$ cat config.mk
export PLATFORM = asap7
export DESIGN_NAME = pll_reset_sequencer
export DESIGN_NICKNAME = d
export VERILOG_FILES = /design/src/rtl/pll_reset_sequencer.sv
export SDC_FILE = /design/constraint.sdc
export NUM_CORES = 1
export LEC_CHECK = 0
export ABC_AREA = 1
export BUFFER_PORTS_ARGS = -buffer_cell BUFx2_ASAP7_75t_R
export CAP_MARGIN = 20
export CORE_MARGIN = 0.75
export CORE_UTILIZATION = 61
export CORNER = BC
export DETAILED_ROUTE_END_ITERATION = 8
export PLACE_DENSITY = 0.81
export SYNTH_ARGS = -nofsm -noshare
export SYNTH_HDL_FRONTEND = slang
export SYNTH_SLANG_ARGS = --single-unit
$ cat constraint.sdc
# times in ps, capacitances in fF
create_clock -name REFERENCECLK -period 260 [get_ports REFERENCECLK]
set_clock_uncertainty 5 [all_clocks]
set_input_delay 26 -clock REFERENCECLK [delete_from_list [all_inputs] [get_ports REFERENCECLK]]
set_output_delay 26 -clock REFERENCECLK [all_outputs]
set_load 2 [all_outputs]
$ cat src/rtl/pll_reset_sequencer.sv
// rtl/pll_reset_sequencer.sv - PLL reset/lock sequencer releasing the system reset after stable lock
//
// Runs entirely on the 12 MHz reference clock. Holds the PLL in reset, waits
// for a synchronised lock, demands a stable lock window, then releases the
// 100 MHz domain. It retries on lock timeout and parks in a sticky fault
// state once the retries are used up.
//
// Ports:
//   REFERENCECLK  in   reference clock, the only clock
//   RESET         in   asynchronous active-low reset
//   LOCK          in   PLL lock, asynchronous to REFERENCECLK
//   PLLRESETB     out  PLL reset, active-low
//   SYSRESETN     out  system reset for the 100 MHz domain, active-low
//   READY         out  high while running with a stable lock
//   FAULT         out  sticky fault, cleared only by RESET
//   RETRIES       out  lock timeouts taken in the current sequence
module pll_reset_sequencer #(
    parameter int unsigned HOLD_CYCLES   = 12,
    parameter int unsigned LOCK_TIMEOUT  = 1200,
    parameter int unsigned STABLE_CYCLES = 120,
    parameter int unsigned MAX_RETRIES   = 3,
    parameter int unsigned CNT_W         = 16
) (
    input  logic       REFERENCECLK,
    input  logic       RESET,
    input  logic       LOCK,
    output logic       PLLRESETB,
    output logic       SYSRESETN,
    output logic       READY,
    output logic       FAULT,
    output logic [3:0] RETRIES
);

    typedef enum logic [2:0] {
        S_HOLD,
        S_WAIT_LOCK,
        S_STABLE,
        S_RUN,
        S_FAULT
    } state_t;

    localparam logic [CNT_W-1:0] HOLD_LAST    = CNT_W'(HOLD_CYCLES - 1);
    localparam logic [CNT_W-1:0] TIMEOUT_LAST = CNT_W'(LOCK_TIMEOUT - 1);
    localparam logic [CNT_W-1:0] STABLE_LAST  = CNT_W'(STABLE_CYCLES - 1);
    localparam logic [3:0]       MAX_R        = 4'(MAX_RETRIES);

    state_t             state;
    state_t             state_nxt;
    logic [CNT_W-1:0]   cnt;
    logic [CNT_W-1:0]   cnt_nxt;
    logic [3:0]         retries_nxt;
    logic               lock_m;
    logic               lock_s;

    // Two-flop synchroniser; nothing downstream ever looks at raw LOCK.
    always_ff @(posedge REFERENCECLK or negedge RESET) begin
        if (!RESET) begin
            lock_m <= 1'b0;
            lock_s <= 1'b0;
        end else begin
            lock_m <= LOCK;
            lock_s <= lock_m;
        end
    end

    // One shared counter: it runs in the timed states and is zeroed on any
    // state change, so each state measures its own dwell from zero.
    always_comb begin
        state_nxt   = state;
        cnt_nxt     = cnt + 1'b1;
        retries_nxt = RETRIES;
        case (state)
            S_HOLD: begin
                if (cnt == HOLD_LAST) begin
                    state_nxt = S_WAIT_LOCK;
                end
            end
            S_WAIT_LOCK: begin
                // Lock wins over a timeout landing on the same edge.
                if (lock_s) begin
                    state_nxt = S_STABLE;
                end else if (cnt == TIMEOUT_LAST) begin
                    if (RETRIES == MAX_R) begin
                        state_nxt = S_FAULT;
                    end else begin
                        retries_nxt = RETRIES + 1'b1;
                        state_nxt   = S_HOLD;
                    end
                end
            end
            S_STABLE: begin
                // Any drop restarts the lock wait but keeps the retry tally.
                if (!lock_s) begin
                    state_nxt = S_WAIT_LOCK;
                end else if (cnt == STABLE_LAST) begin
                    state_nxt   = S_RUN;
                    retries_nxt = 4'd0;
                end
            end
            S_RUN: begin
                cnt_nxt = '0;
                if (!lock_s) begin
                    state_nxt = S_HOLD;
                end
            end
            S_FAULT: begin
                cnt_nxt = '0;
            end
            default: begin
                cnt_nxt   = '0;
                state_nxt = S_HOLD;
            end
        endcase
        if (state_nxt != state) begin
            cnt_nxt = '0;
        end
    end

    // Outputs are registered from the next-state decode so they switch on
    // the same edge as the state and carry no combinational path from LOCK.
    always_ff @(posedge REFERENCECLK or negedge RESET) begin
        if (!RESET) begin
            state     <= S_HOLD;
            cnt       <= '0;
            RETRIES   <= 4'd0;
            PLLRESETB <= 1'b0;
            SYSRESETN <= 1'b0;
            READY     <= 1'b0;
            FAULT     <= 1'b0;
        end else begin
            state     <= state_nxt;
            cnt       <= cnt_nxt;
            RETRIES   <= retries_nxt;
            PLLRESETB <= (state_nxt != S_HOLD) && (state_nxt != S_FAULT);
            SYSRESETN <= (state_nxt == S_RUN);
            READY     <= (state_nxt == S_RUN);
            FAULT     <= (state_nxt == S_FAULT);
        end
    end

endmodule
==> flow_summary.yaml, run 1 <==
routing:
  route.detailed.drc: 0
  drt-wirelength-per-cell_um: 1.373
  vias_per_cell: 5.804
  drtIter0Drc: 17
  postRouteAntennaNets: 0
  finalWirelength_um: 434
  vias: 1834
  drtPass1Iterations: 2
floorplanning:
  core_area_um2: 46.66
  dieArea_um2: 71.08
  rows: 25
  start_util: 0.6281
  io_pins: 11
  die_y_um: 8.431
  dieWidth_um: 8.431
synth:
  synth_cells: 220
  synth_cell_types: 29
  ys_seq_area_frac: 0.3493
  yosysWarnings: 1
  synth_ff_type: "DFFASRHQNx1"
  postSynthAreaPerCell_um2: 0.1332
  synthArstFlopShare: 1.000
  synth_seq_cells: 27
  syn_area_um2: 29.31
outcome:
  status: "finished, final reports clean"
critical_path:
  cp-start-kind: "flip-flop"
  path_cells: "NOR2x1 -> NAND2x1 -> NOR2x2 -> NAND3x1 -> NOR2x2 -> NAND2x1 -> XOR2x2 -> NAND2x1 -> NOR2x2"
  critPathCaptureType: "flip-flop"
  r2r-start: "cnt[4]"
  ff2ff_setup_slack_ps: 20
  critPathBufInv: 0
  path_delay_family: "simple AND/OR/NAND/NOR gates"
  cp_slowest_cell: "DFFASRHQNx1"
  crit_required_ps: 281
  crit_path_max_fanout: 6
  rr_endpoint: "cnt[12]"
  r2r.worst_path.cells: 9
  path_depth: 9
  criticalPathCategory: "reg2reg"
  critPathMaxStageDelay_ps: 56
  cp.arrival_ps: 261
pwr:
  switching_share: 0.4937
  ir_worst_vdd_v: 0.006939
  pwr-share-comb: 0.609
  leakage_nw: 17.14
  p_per_area_nw_per_um2: 22590
  power.share.clock: 0.119
  switchingPower_uw: 372.5
  p_int_uw: 382.0
  power.share.sequential: 0.272
sta:
  hold_viol: 0
  finalCriticalPeriod_ps: 240.5
  tightest_slew_ps: 86.62
  finalSetupViolCount: 0
  slew_violations: 0
  rsz0062_at_grt: "no"
  fin_setup_tns_ps: 0
  max-slew-margin-rel: 0.7293
  fmax_ghz: 4.158
  min_period_over_period: 0.9250
layout:
  diodes: 0
  final_cell_mix: "NOR2x1 (33), INVx1 (32), NAND2x1 (29)"
  area_growth_pct: 13.98
  fin_util: 0.7159
  drive_above_1_share: 0.2180
  final_nets: 270
  final_common_cell: "NOR2x1"
clock_tree:
  cts.sinks: 27
  insertion_delay_ps: 38
  cts_tree: "built"
  cts_buffer_depth: 2
  cts_setup_buffers: 0
  htreeDepth: 1
  clockRootBuffer: "BUFx2"
  numCtsBuffers: 3
  clkTransAtPathRegs_ps: 34
global_route:
  grt_pass1_vias: 1781
  grt_pass1_wl_um: 766
  grtUsageTotal: 0.08584
  grt.overflow.total: 0
  grt_max_degree: 28
flow_run:
  drv_cap: 0
placed_design:
  dp.final_hpwl_um: 348.1
  gp_congestion: 0.5458
  portBuffers: 10
min_path:
  hold_path_class: "in2async"
==> area by class of cell <==
cell class / instances / area (um2)
timing repair buffer: 22 / 1.793
tie: 27 / 1.181
tap: 50 / 1.458
inverter: 35 / 1.633
clock buffer: 4 / 0.4520
sequential: 27 / 10.24
fill: 266 / 13.25
multi-input combinational: 151 / 16.65
==> cell usage after synthesis (3+ instances only) <==
cell type / number / area (um2)
NOR2x1: 33 / 2.887
INVx1: 32 / 1.400
NAND2x1: 29 / 2.537
DFFASRHQNx1: 27 / 10.24
AO21x1: 15 / 1.312
NOR2x2: 13 / 1.895
NAND3x1: 11 / 1.764
OAI21x1: 10 / 1.166
AND2x2: 8 / 0.6998
AOI21x1: 7 / 0.8165
NOR3x1: 7 / 1.123
AND3x1: 6 / 0.5249
BUFx2: 3 / 0.2187
==> logic make-up (layout without fill, tap and decap cells) <==
group | Yosys count | in the layout | synth area share
AOI/OAI and AO/OA | 34 | 34 | 0.1199
xor gates and xnor gates | 2 | 2 | 0.01095
buffers and inverters | 41 | 61 | 0.08109
DFF | 27 | 27 | 0.3493
other | 1 | 27 | 0.001493
and+or+nand+nor | 115 | 115 | 0.4373
==> per-layer routing <==
layer / wire [um] / up-vias / GRT usage / share of wire
M2: 174 / 1013 / 0.2010 / 0.40
M7: 0 / - / 0 / 0
M6: 0 / 0 / 0 / 0
M1: - / 749 / - / -
M3: 224 / 61 / 0.1791 / 0.52
M5: 9 / 0 / 0.02274 / 0.021
M4: 25 / 11 / 0.01381 / 0.058
==> worst max path at each step <==
stage / startpoint / end / slack [ps]
detailed placement: cnt[4] / cnt[12] / 26
CTS: cnt[4] / cnt[12] / 20
global placement: cnt[6] / RETRIES[3] / 29
global route: cnt[4] / cnt[12] / 12
finish: cnt[4] / cnt[12] / 20
floorplan: cnt[0] / cnt[12] / 19
==> sequential cells by signal, summed over array words and instances, names as in the netlist <==
register,cells
lock_s,1
PLLRESETB,1
lock_m,1
state,2
READY,1
RETRIES,4
cnt,16
FAULT,1
==> per-stage QoR <==
| stage | setup slack, ps | hold WS [ps] | area (um2) | std cells | power (mW) |
|---|---|---|---|---|---|
| 6_report | 19.51 | 1.464 | 33.40 | 316 | 0.7545 |
| 5_1_grt | 11.67 | 0.1622 | 33.40 | 316 | 0.7865 |
| 4_1_cts | 20.31 | 2.048 | 33.40 | 316 | 0.7583 |
| 3_5_place_dp | 25.55 | 22.47 | 32.73 | 309 | 0.6686 |
| 3_3_place_gp | 29.04 | 22.04 | 32.73 | 309 | 0.6669 |
| 2_1_floorplan | 19.06 | 4.097 | 30.44 | 246 | 0.6134 |
==> power by group through the flow <==
stage | registers (mW) | logic [mW] | clock network (mW)
2_1_floorplan | 0.209 | 0.404 | 0
3_3_place_gp | 0.209 | 0.458 | 0
3_5_place_dp | 0.209 | 0.460 | 0
4_1_cts | 0.205 | 0.462 | 0.0910
5_1_grt | 0.208 | 0.482 | 0.0962
6_report | 0.205 | 0.460 | 0.0896
==> repair_timing <==
item / 4_1_cts / 5_1_grt
resized for setup: 0 / 0
endpoints found under the setup margin: 0 / 0
hold buffers: 3 / 0
endpoints found under the hold margin: 28 / 0
Note: power is estimated with default switching activity, not from simulation.
==> run 2, diff against run 1 <==
Clock period 260 ps to 240 ps, I/O delays scaled along.
==> run 2 against run 1 <==
Against the previous run: non-clock buffer count up 10; register-to-register slack got worse by 9 ps; total power rose by 11%; flip-flop and latch count is the same.
==> flow_summary.yaml, run 2 (synthesized netlist as in run 1, its figures left out) <==
outcome:
  status: "finished, final reports clean"
clock_tree:
  htreeDepth: 1
  cts_tree: "built"
  cts.sinks: 27
  cts_buffer_depth: 2
  insertion_delay_ps: 38
  numCtsBuffers: 3
  clkTransAtPathRegs_ps: 35
  clockRootBuffer: "BUFx2"
critical_path:
  ff2ff_setup_slack_ps: 10
  critPathBufInv: 1
  critPathMaxStageDelay_ps: 72
  r2r-start: "state[0]"
  critPathCaptureType: "flip-flop"
  path_cells: "NAND3x1 -> NOR3x1 -> AOI21x1 -> NAND3x2 -> NOR2x1 -> OAI21x1 -> BUFx6f -> NOR2x1"
  crit_path_max_fanout: 9
  cp-start-kind: "flip-flop"
  crit_required_ps: 260
  criticalPathCategory: "reg2reg"
  crit_top_cell: "NOR2x1"
  r2r.worst_path.cells: 8
  path_delay_family: "simple AND/OR/NAND/NOR gates"
  cp_slowest_cell: "DFFASRHQNx1"
  rr_endpoint: "cnt[4]"
  cp.arrival_ps: 250
flow_run:
  drv_cap: 0
routing:
  drtPass1Iterations: 2
  vias_per_cell: 6.034
  route.detailed.drc: 0
  drt-wirelength-per-cell_um: 1.439
  vias: 1967
  finalWirelength_um: 469
  drtIter0Drc: 25
  postRouteAntennaNets: 0
floorplanning:
  rows: 25
  dieArea_um2: 71.08
  core_area_um2: 46.66
  die_y_um: 8.431
  io_pins: 11
  dieWidth_um: 8.431
  start_util: 0.6281
pwr:
  power.share.sequential: 0.268
  ir_worst_vdd_v: 0.006855
  p_per_area_nw_per_um2: 24360
  switching_share: 0.4930
  switchingPower_uw: 412.7
  pwr-share-comb: 0.614
  p_int_uw: 424.3
  power.share.clock: 0.118
  leakage_nw: 18.40
placed_design:
  dp.final_hpwl_um: 363.7
  gp_congestion: 0.5440
  portBuffers: 10
sta:
  finalSetupViolCount: 0
  fin_setup_tns_ps: 0
  finalCriticalPeriod_ps: 230.0
  slew_violations: 0
  rsz0062_at_grt: "no"
  tightest_slew_ps: 89.84
  holdWs_ps: 9.740
  min_period_over_period: 0.9583
  max-slew-margin-rel: 0.7193
  hold_viol: 0
  fmax_ghz: 4.348
global_route:
  grt_pass1_vias: 1794
  grt_pass1_wl_um: 799
  grt_max_degree: 28
  grtUsageTotal: 0.09088
  grt.overflow.total: 0
min_path:
  hold_path_class: "in2async"
layout:
  reg_top3: "cnt (16), RETRIES (4), state (2)"
  largest_reg_flops: 16
  area_growth_pct: 17.26
  final_nets: 280
  nFillCells: 238
  diodes: 0
  final_cell_mix: "INVx1 (32), NOR2x1 (32), NAND2x1 (28)"
  drive_above_1_share: 0.2536
  top_register: "cnt"
==> run 2: worst max-delay path by stage <==
stage / slack, ps / endpoint / cells past startpoint / start
6_report: 10 / cnt[4] / 8 / state[0]
5_1_grt: 0.5 / cnt[12] / 9 / cnt[4]
4_1_cts: 3 / cnt[12] / 9 / cnt[0]
3_5_place_dp: 8 / cnt[12] / 9 / cnt[0]
3_3_place_gp: 7 / cnt[12] / 9 / cnt[0]
2_1_floorplan: 7 / cnt[12] / 9 / cnt[0]
==> run 2: repair_timing <==
| action | in CTS | in global routing |
|---|---|---|
| resized for setup | 0 | 1 |
| endpoints found under the hold margin | 28 | 1 |
| setup buffers | 0 | 4 |
| hold buffers | 4 | 1 |
| endpoints found under the setup margin | 0 | 13 |
==> run 2: through the flow <==
stage | power [mW] | setup WS, ps | area (um2) | instances | utilization
after floorplan | 0.6672 | 6.950 | 30.50 | 246 | -
after global placement | 0.7199 | 7.298 | 33.14 | 313 | 0.7103
after detailed placement | 0.7239 | 7.585 | 33.14 | 313 | 0.7103
after CTS | 0.8237 | 3.151 | 33.88 | 321 | 0.7263
after global routing | 0.8698 | 0.4986 | 34.37 | 326 | 0.7366
final | 0.8370 | 10.01 | 34.37 | 326 | 0.7366
==> run 2: worst reg2reg max path: cells and delay by family, from the launching register on <==
kind	cells	stage delay [ps]
compound gates	2	29
simple gates	5	92
flops	1	72
buf+inv	1	20
==> run 2: area by class of cell <==
class	count	area (um2)	share of cell area
inverters	35	1.633	0.04752
flip-flops and latches	27	10.24	0.2978
multi-input cells	151	16.77	0.4879
well taps	50	1.458	0.04243
clock buffers	4	0.4520	0.01315
tie cells	27	1.181	0.03437
repair buffers	32	2.639	0.07679
==> run 2: power groups by stage <==
stage / registers, mW / clock network, mW / logic, mW
after detailed placement: 0.233 / 0 / 0.490
final: 0.224 / 0.0987 / 0.514
after floorplan: 0.226 / 0 / 0.441
after CTS: 0.229 / 0.100 / 0.494
after global routing: 0.227 / 0.105 / 0.537
after global placement: 0.233 / 0 / 0.487
==> run 2: metal layers <==
metal,up-vias,global-route usage,routed length [um]
M3,96,0.1842,243
M4,13,0.01381,46
M2,1089,0.2232,171
M7,-,0,0
M5,0,0.02085,7
M6,0,0,0
M1,769,-,-
==> run 3, diff against run 2 <==
Settings changed: CELL_PAD_IN_SITES_DETAIL_PLACEMENT from default to 1, CELL_PAD_IN_SITES_GLOBAL_PLACEMENT from default to 1, CORE_UTILIZATION 61 to 49, PLACE_DENSITY 0.81 to default, PLACE_DENSITY_LB_ADDON from default to 0.1.
==> run 3 against run 2 <==
Against the previous run: non-clock buffer count increased by 1; final area up 0.47%; maximum frequency decreased by 0.23%; critical path depth up 2; first-iteration DRC count down 64%; sequential share of layout area down 0.14 points; via count down 2.9%; routed wire length rose by 8.3%; core utilization decreased by 15 points; sequential power fell by 4%; flip-flop and latch count unchanged; largest cell class unchanged.
==> flow_summary.yaml, run 3 (synthesized netlist as in run 1, its figures left out) <==
sta:
  setup_slack_ps: 9.482
  finalSetupViolCount: 0
  holdWs_ps: 9.351
  fin_setup_tns_ps: 0
  max-slew-margin-rel: 0.7238
  min_period_over_period: 0.9605
  hold_viol: 0
  rsz0062_at_grt: "no"
  tightest_slew_ps: 88.38
  fmax_ghz: 4.338
  slew_violations: 0
  finalCriticalPeriod_ps: 230.5
layout:
  largest_reg_flops: 16
  final_cell_mix: "NOR2x1 (33), INVx1 (32), NAND2x1 (28)"
  diodes: 0
  final_cells: 333
  top_register: "cnt"
  drive_above_1_share: 0.2527
  area_growth_pct: 17.81
  nFillCells: 448
  final_nets: 281
  final_common_cell: "NOR2x1"
  reg_top3: "cnt (16), RETRIES (4), state (2)"
clock_tree:
  cts_buffer_depth: 2
  cts.sinks: 27
  cts_tree: "built"
  insertion_delay_ps: 39
  clockRootBuffer: "BUFx2"
  numCtsBuffers: 3
  cts_resized: 0
  htreeDepth: 1
  clkTransAtPathRegs_ps: 36
routing:
  postRouteAntennaNets: 0
  route.detailed.drc: 0
  drtIter0Drc: 9
  vias_per_cell: 5.733
  drt-wirelength-per-cell_um: 1.526
  finalWirelength_um: 508
  drtPass1Iterations: 3
  vias: 1909
global_route:
  grt_max_degree: 28
  grtUsageTotal: 0.07843
  grt_pass1_wl_um: 863
  grt_pass1_vias: 1903
  grt.overflow.total: 0
pwr:
  p_per_area_nw_per_um2: 23450
  ir_worst_vdd_v: 0.007095
  pwr-share-comb: 0.643
  switching_share: 0.5062
  power.share.sequential: 0.267
  power.share.clock: 0.090
  leakage_nw: 18.61
  p_int_uw: 399.7
  total_power_uw: 809.5
  switchingPower_uw: 409.7
floorplanning:
  io_pins: 11
  dieWidth_um: 9.233
  start_util: 0.5020
  rows: 28
  die_y_um: 9.233
  dieArea_um2: 85.25
  core_area_um2: 58.38
min_path:
  hold_path_class: "in2async"
flow_run:
  drv_cap: 0
critical_path:
  crit_path_max_fanout: 16
  critPathCaptureType: "flip-flop"
  cp-start-kind: "flip-flop"
  criticalPathCategory: "reg2reg"
  r2r.worst_path.cells: 10
  rr_endpoint: "cnt[8]"
  ff2ff_setup_slack_ps: 9
  crit_required_ps: 260
  r2r-start: "cnt[9]"
  cp.arrival_ps: 250
placed_design:
  gp_congestion: 0.5555
  dp.final_hpwl_um: 402.6
  placed_cells: 319
  portBuffers: 10
  pre_cts_ws_ps: 10.38
outcome:
  status: "finished, final reports clean"
[run 3: final cells by class]
type	instances	area, um2	share of cell area
Tie cell	27	1.181	0.03421
Timing Repair Buffer	33	2.843	0.08235
Tap cell	56	1.633	0.04730
Sequential cell	27	10.24	0.2965
Inverter	35	1.633	0.04730
Clock buffer	4	0.2916	0.008446
Multi-Input combinational cell	151	16.71	0.4840
[run 3: what timing repair did]
item,4_1_cts,5_1_grt
hold endpoints to repair,28,4
setup endpoints to repair,0,16
setup buffers,0,5
hold buffers,3,2
[run 3: worst max-delay path, stage by stage, from the launching register on]
cell	delay (ps)
DFFASRHQNx1	58
NAND2x1	17
NOR2x1	15
NAND2x2	16
NOR2x1	14
AOI21x1	17
NAND3x2	12
NOR2x1	11
OAI21x1	10
BUFx6f	22
NOR2x2	10
[run 3: worst max-delay path by stage]
stage,startpoint,cells past startpoint,end
global placement,cnt[15],10,cnt[15]
floorplan,cnt[0],9,cnt[12]
detailed placement,cnt[0],9,cnt[12]
global route,cnt[1],9,cnt[12]
CTS,cnt[15],10,cnt[8]
finish,cnt[9],10,cnt[8]
[run 3: routing by layer]
layer  vias to the layer above  wire length (um)  track usage  part of all wire
M5                           0                 8      0.01895             0.016
M3                          37               267       0.1695              0.53
M2                        1089               214       0.1772              0.42
M7                           -                 0            0                 0
M4                          12                17      0.01190             0.033
M1                         771                 -            -                 -
M6                           0                 0            0                 0
[run 3: power groups by stage]
stage | Combinational (mW) | Clock [mW] | Sequential [mW]
floorplan | 0.441 | 0 | 0.226
global placement | 0.486 | 0 | 0.229
detailed placement | 0.487 | 0 | 0.230
CTS | 0.489 | 0.0749 | 0.226
global route | 0.547 | 0.0814 | 0.219
finish | 0.520 | 0.0731 | 0.216
[run 3: through the flow]
step	instance area, um2	utilization
global route	34.53	0.5914
finish	34.53	0.5914
floorplan	30.50	-
detailed placement	33.32	0.5707
global placement	33.32	0.5707
CTS	33.83	0.5794
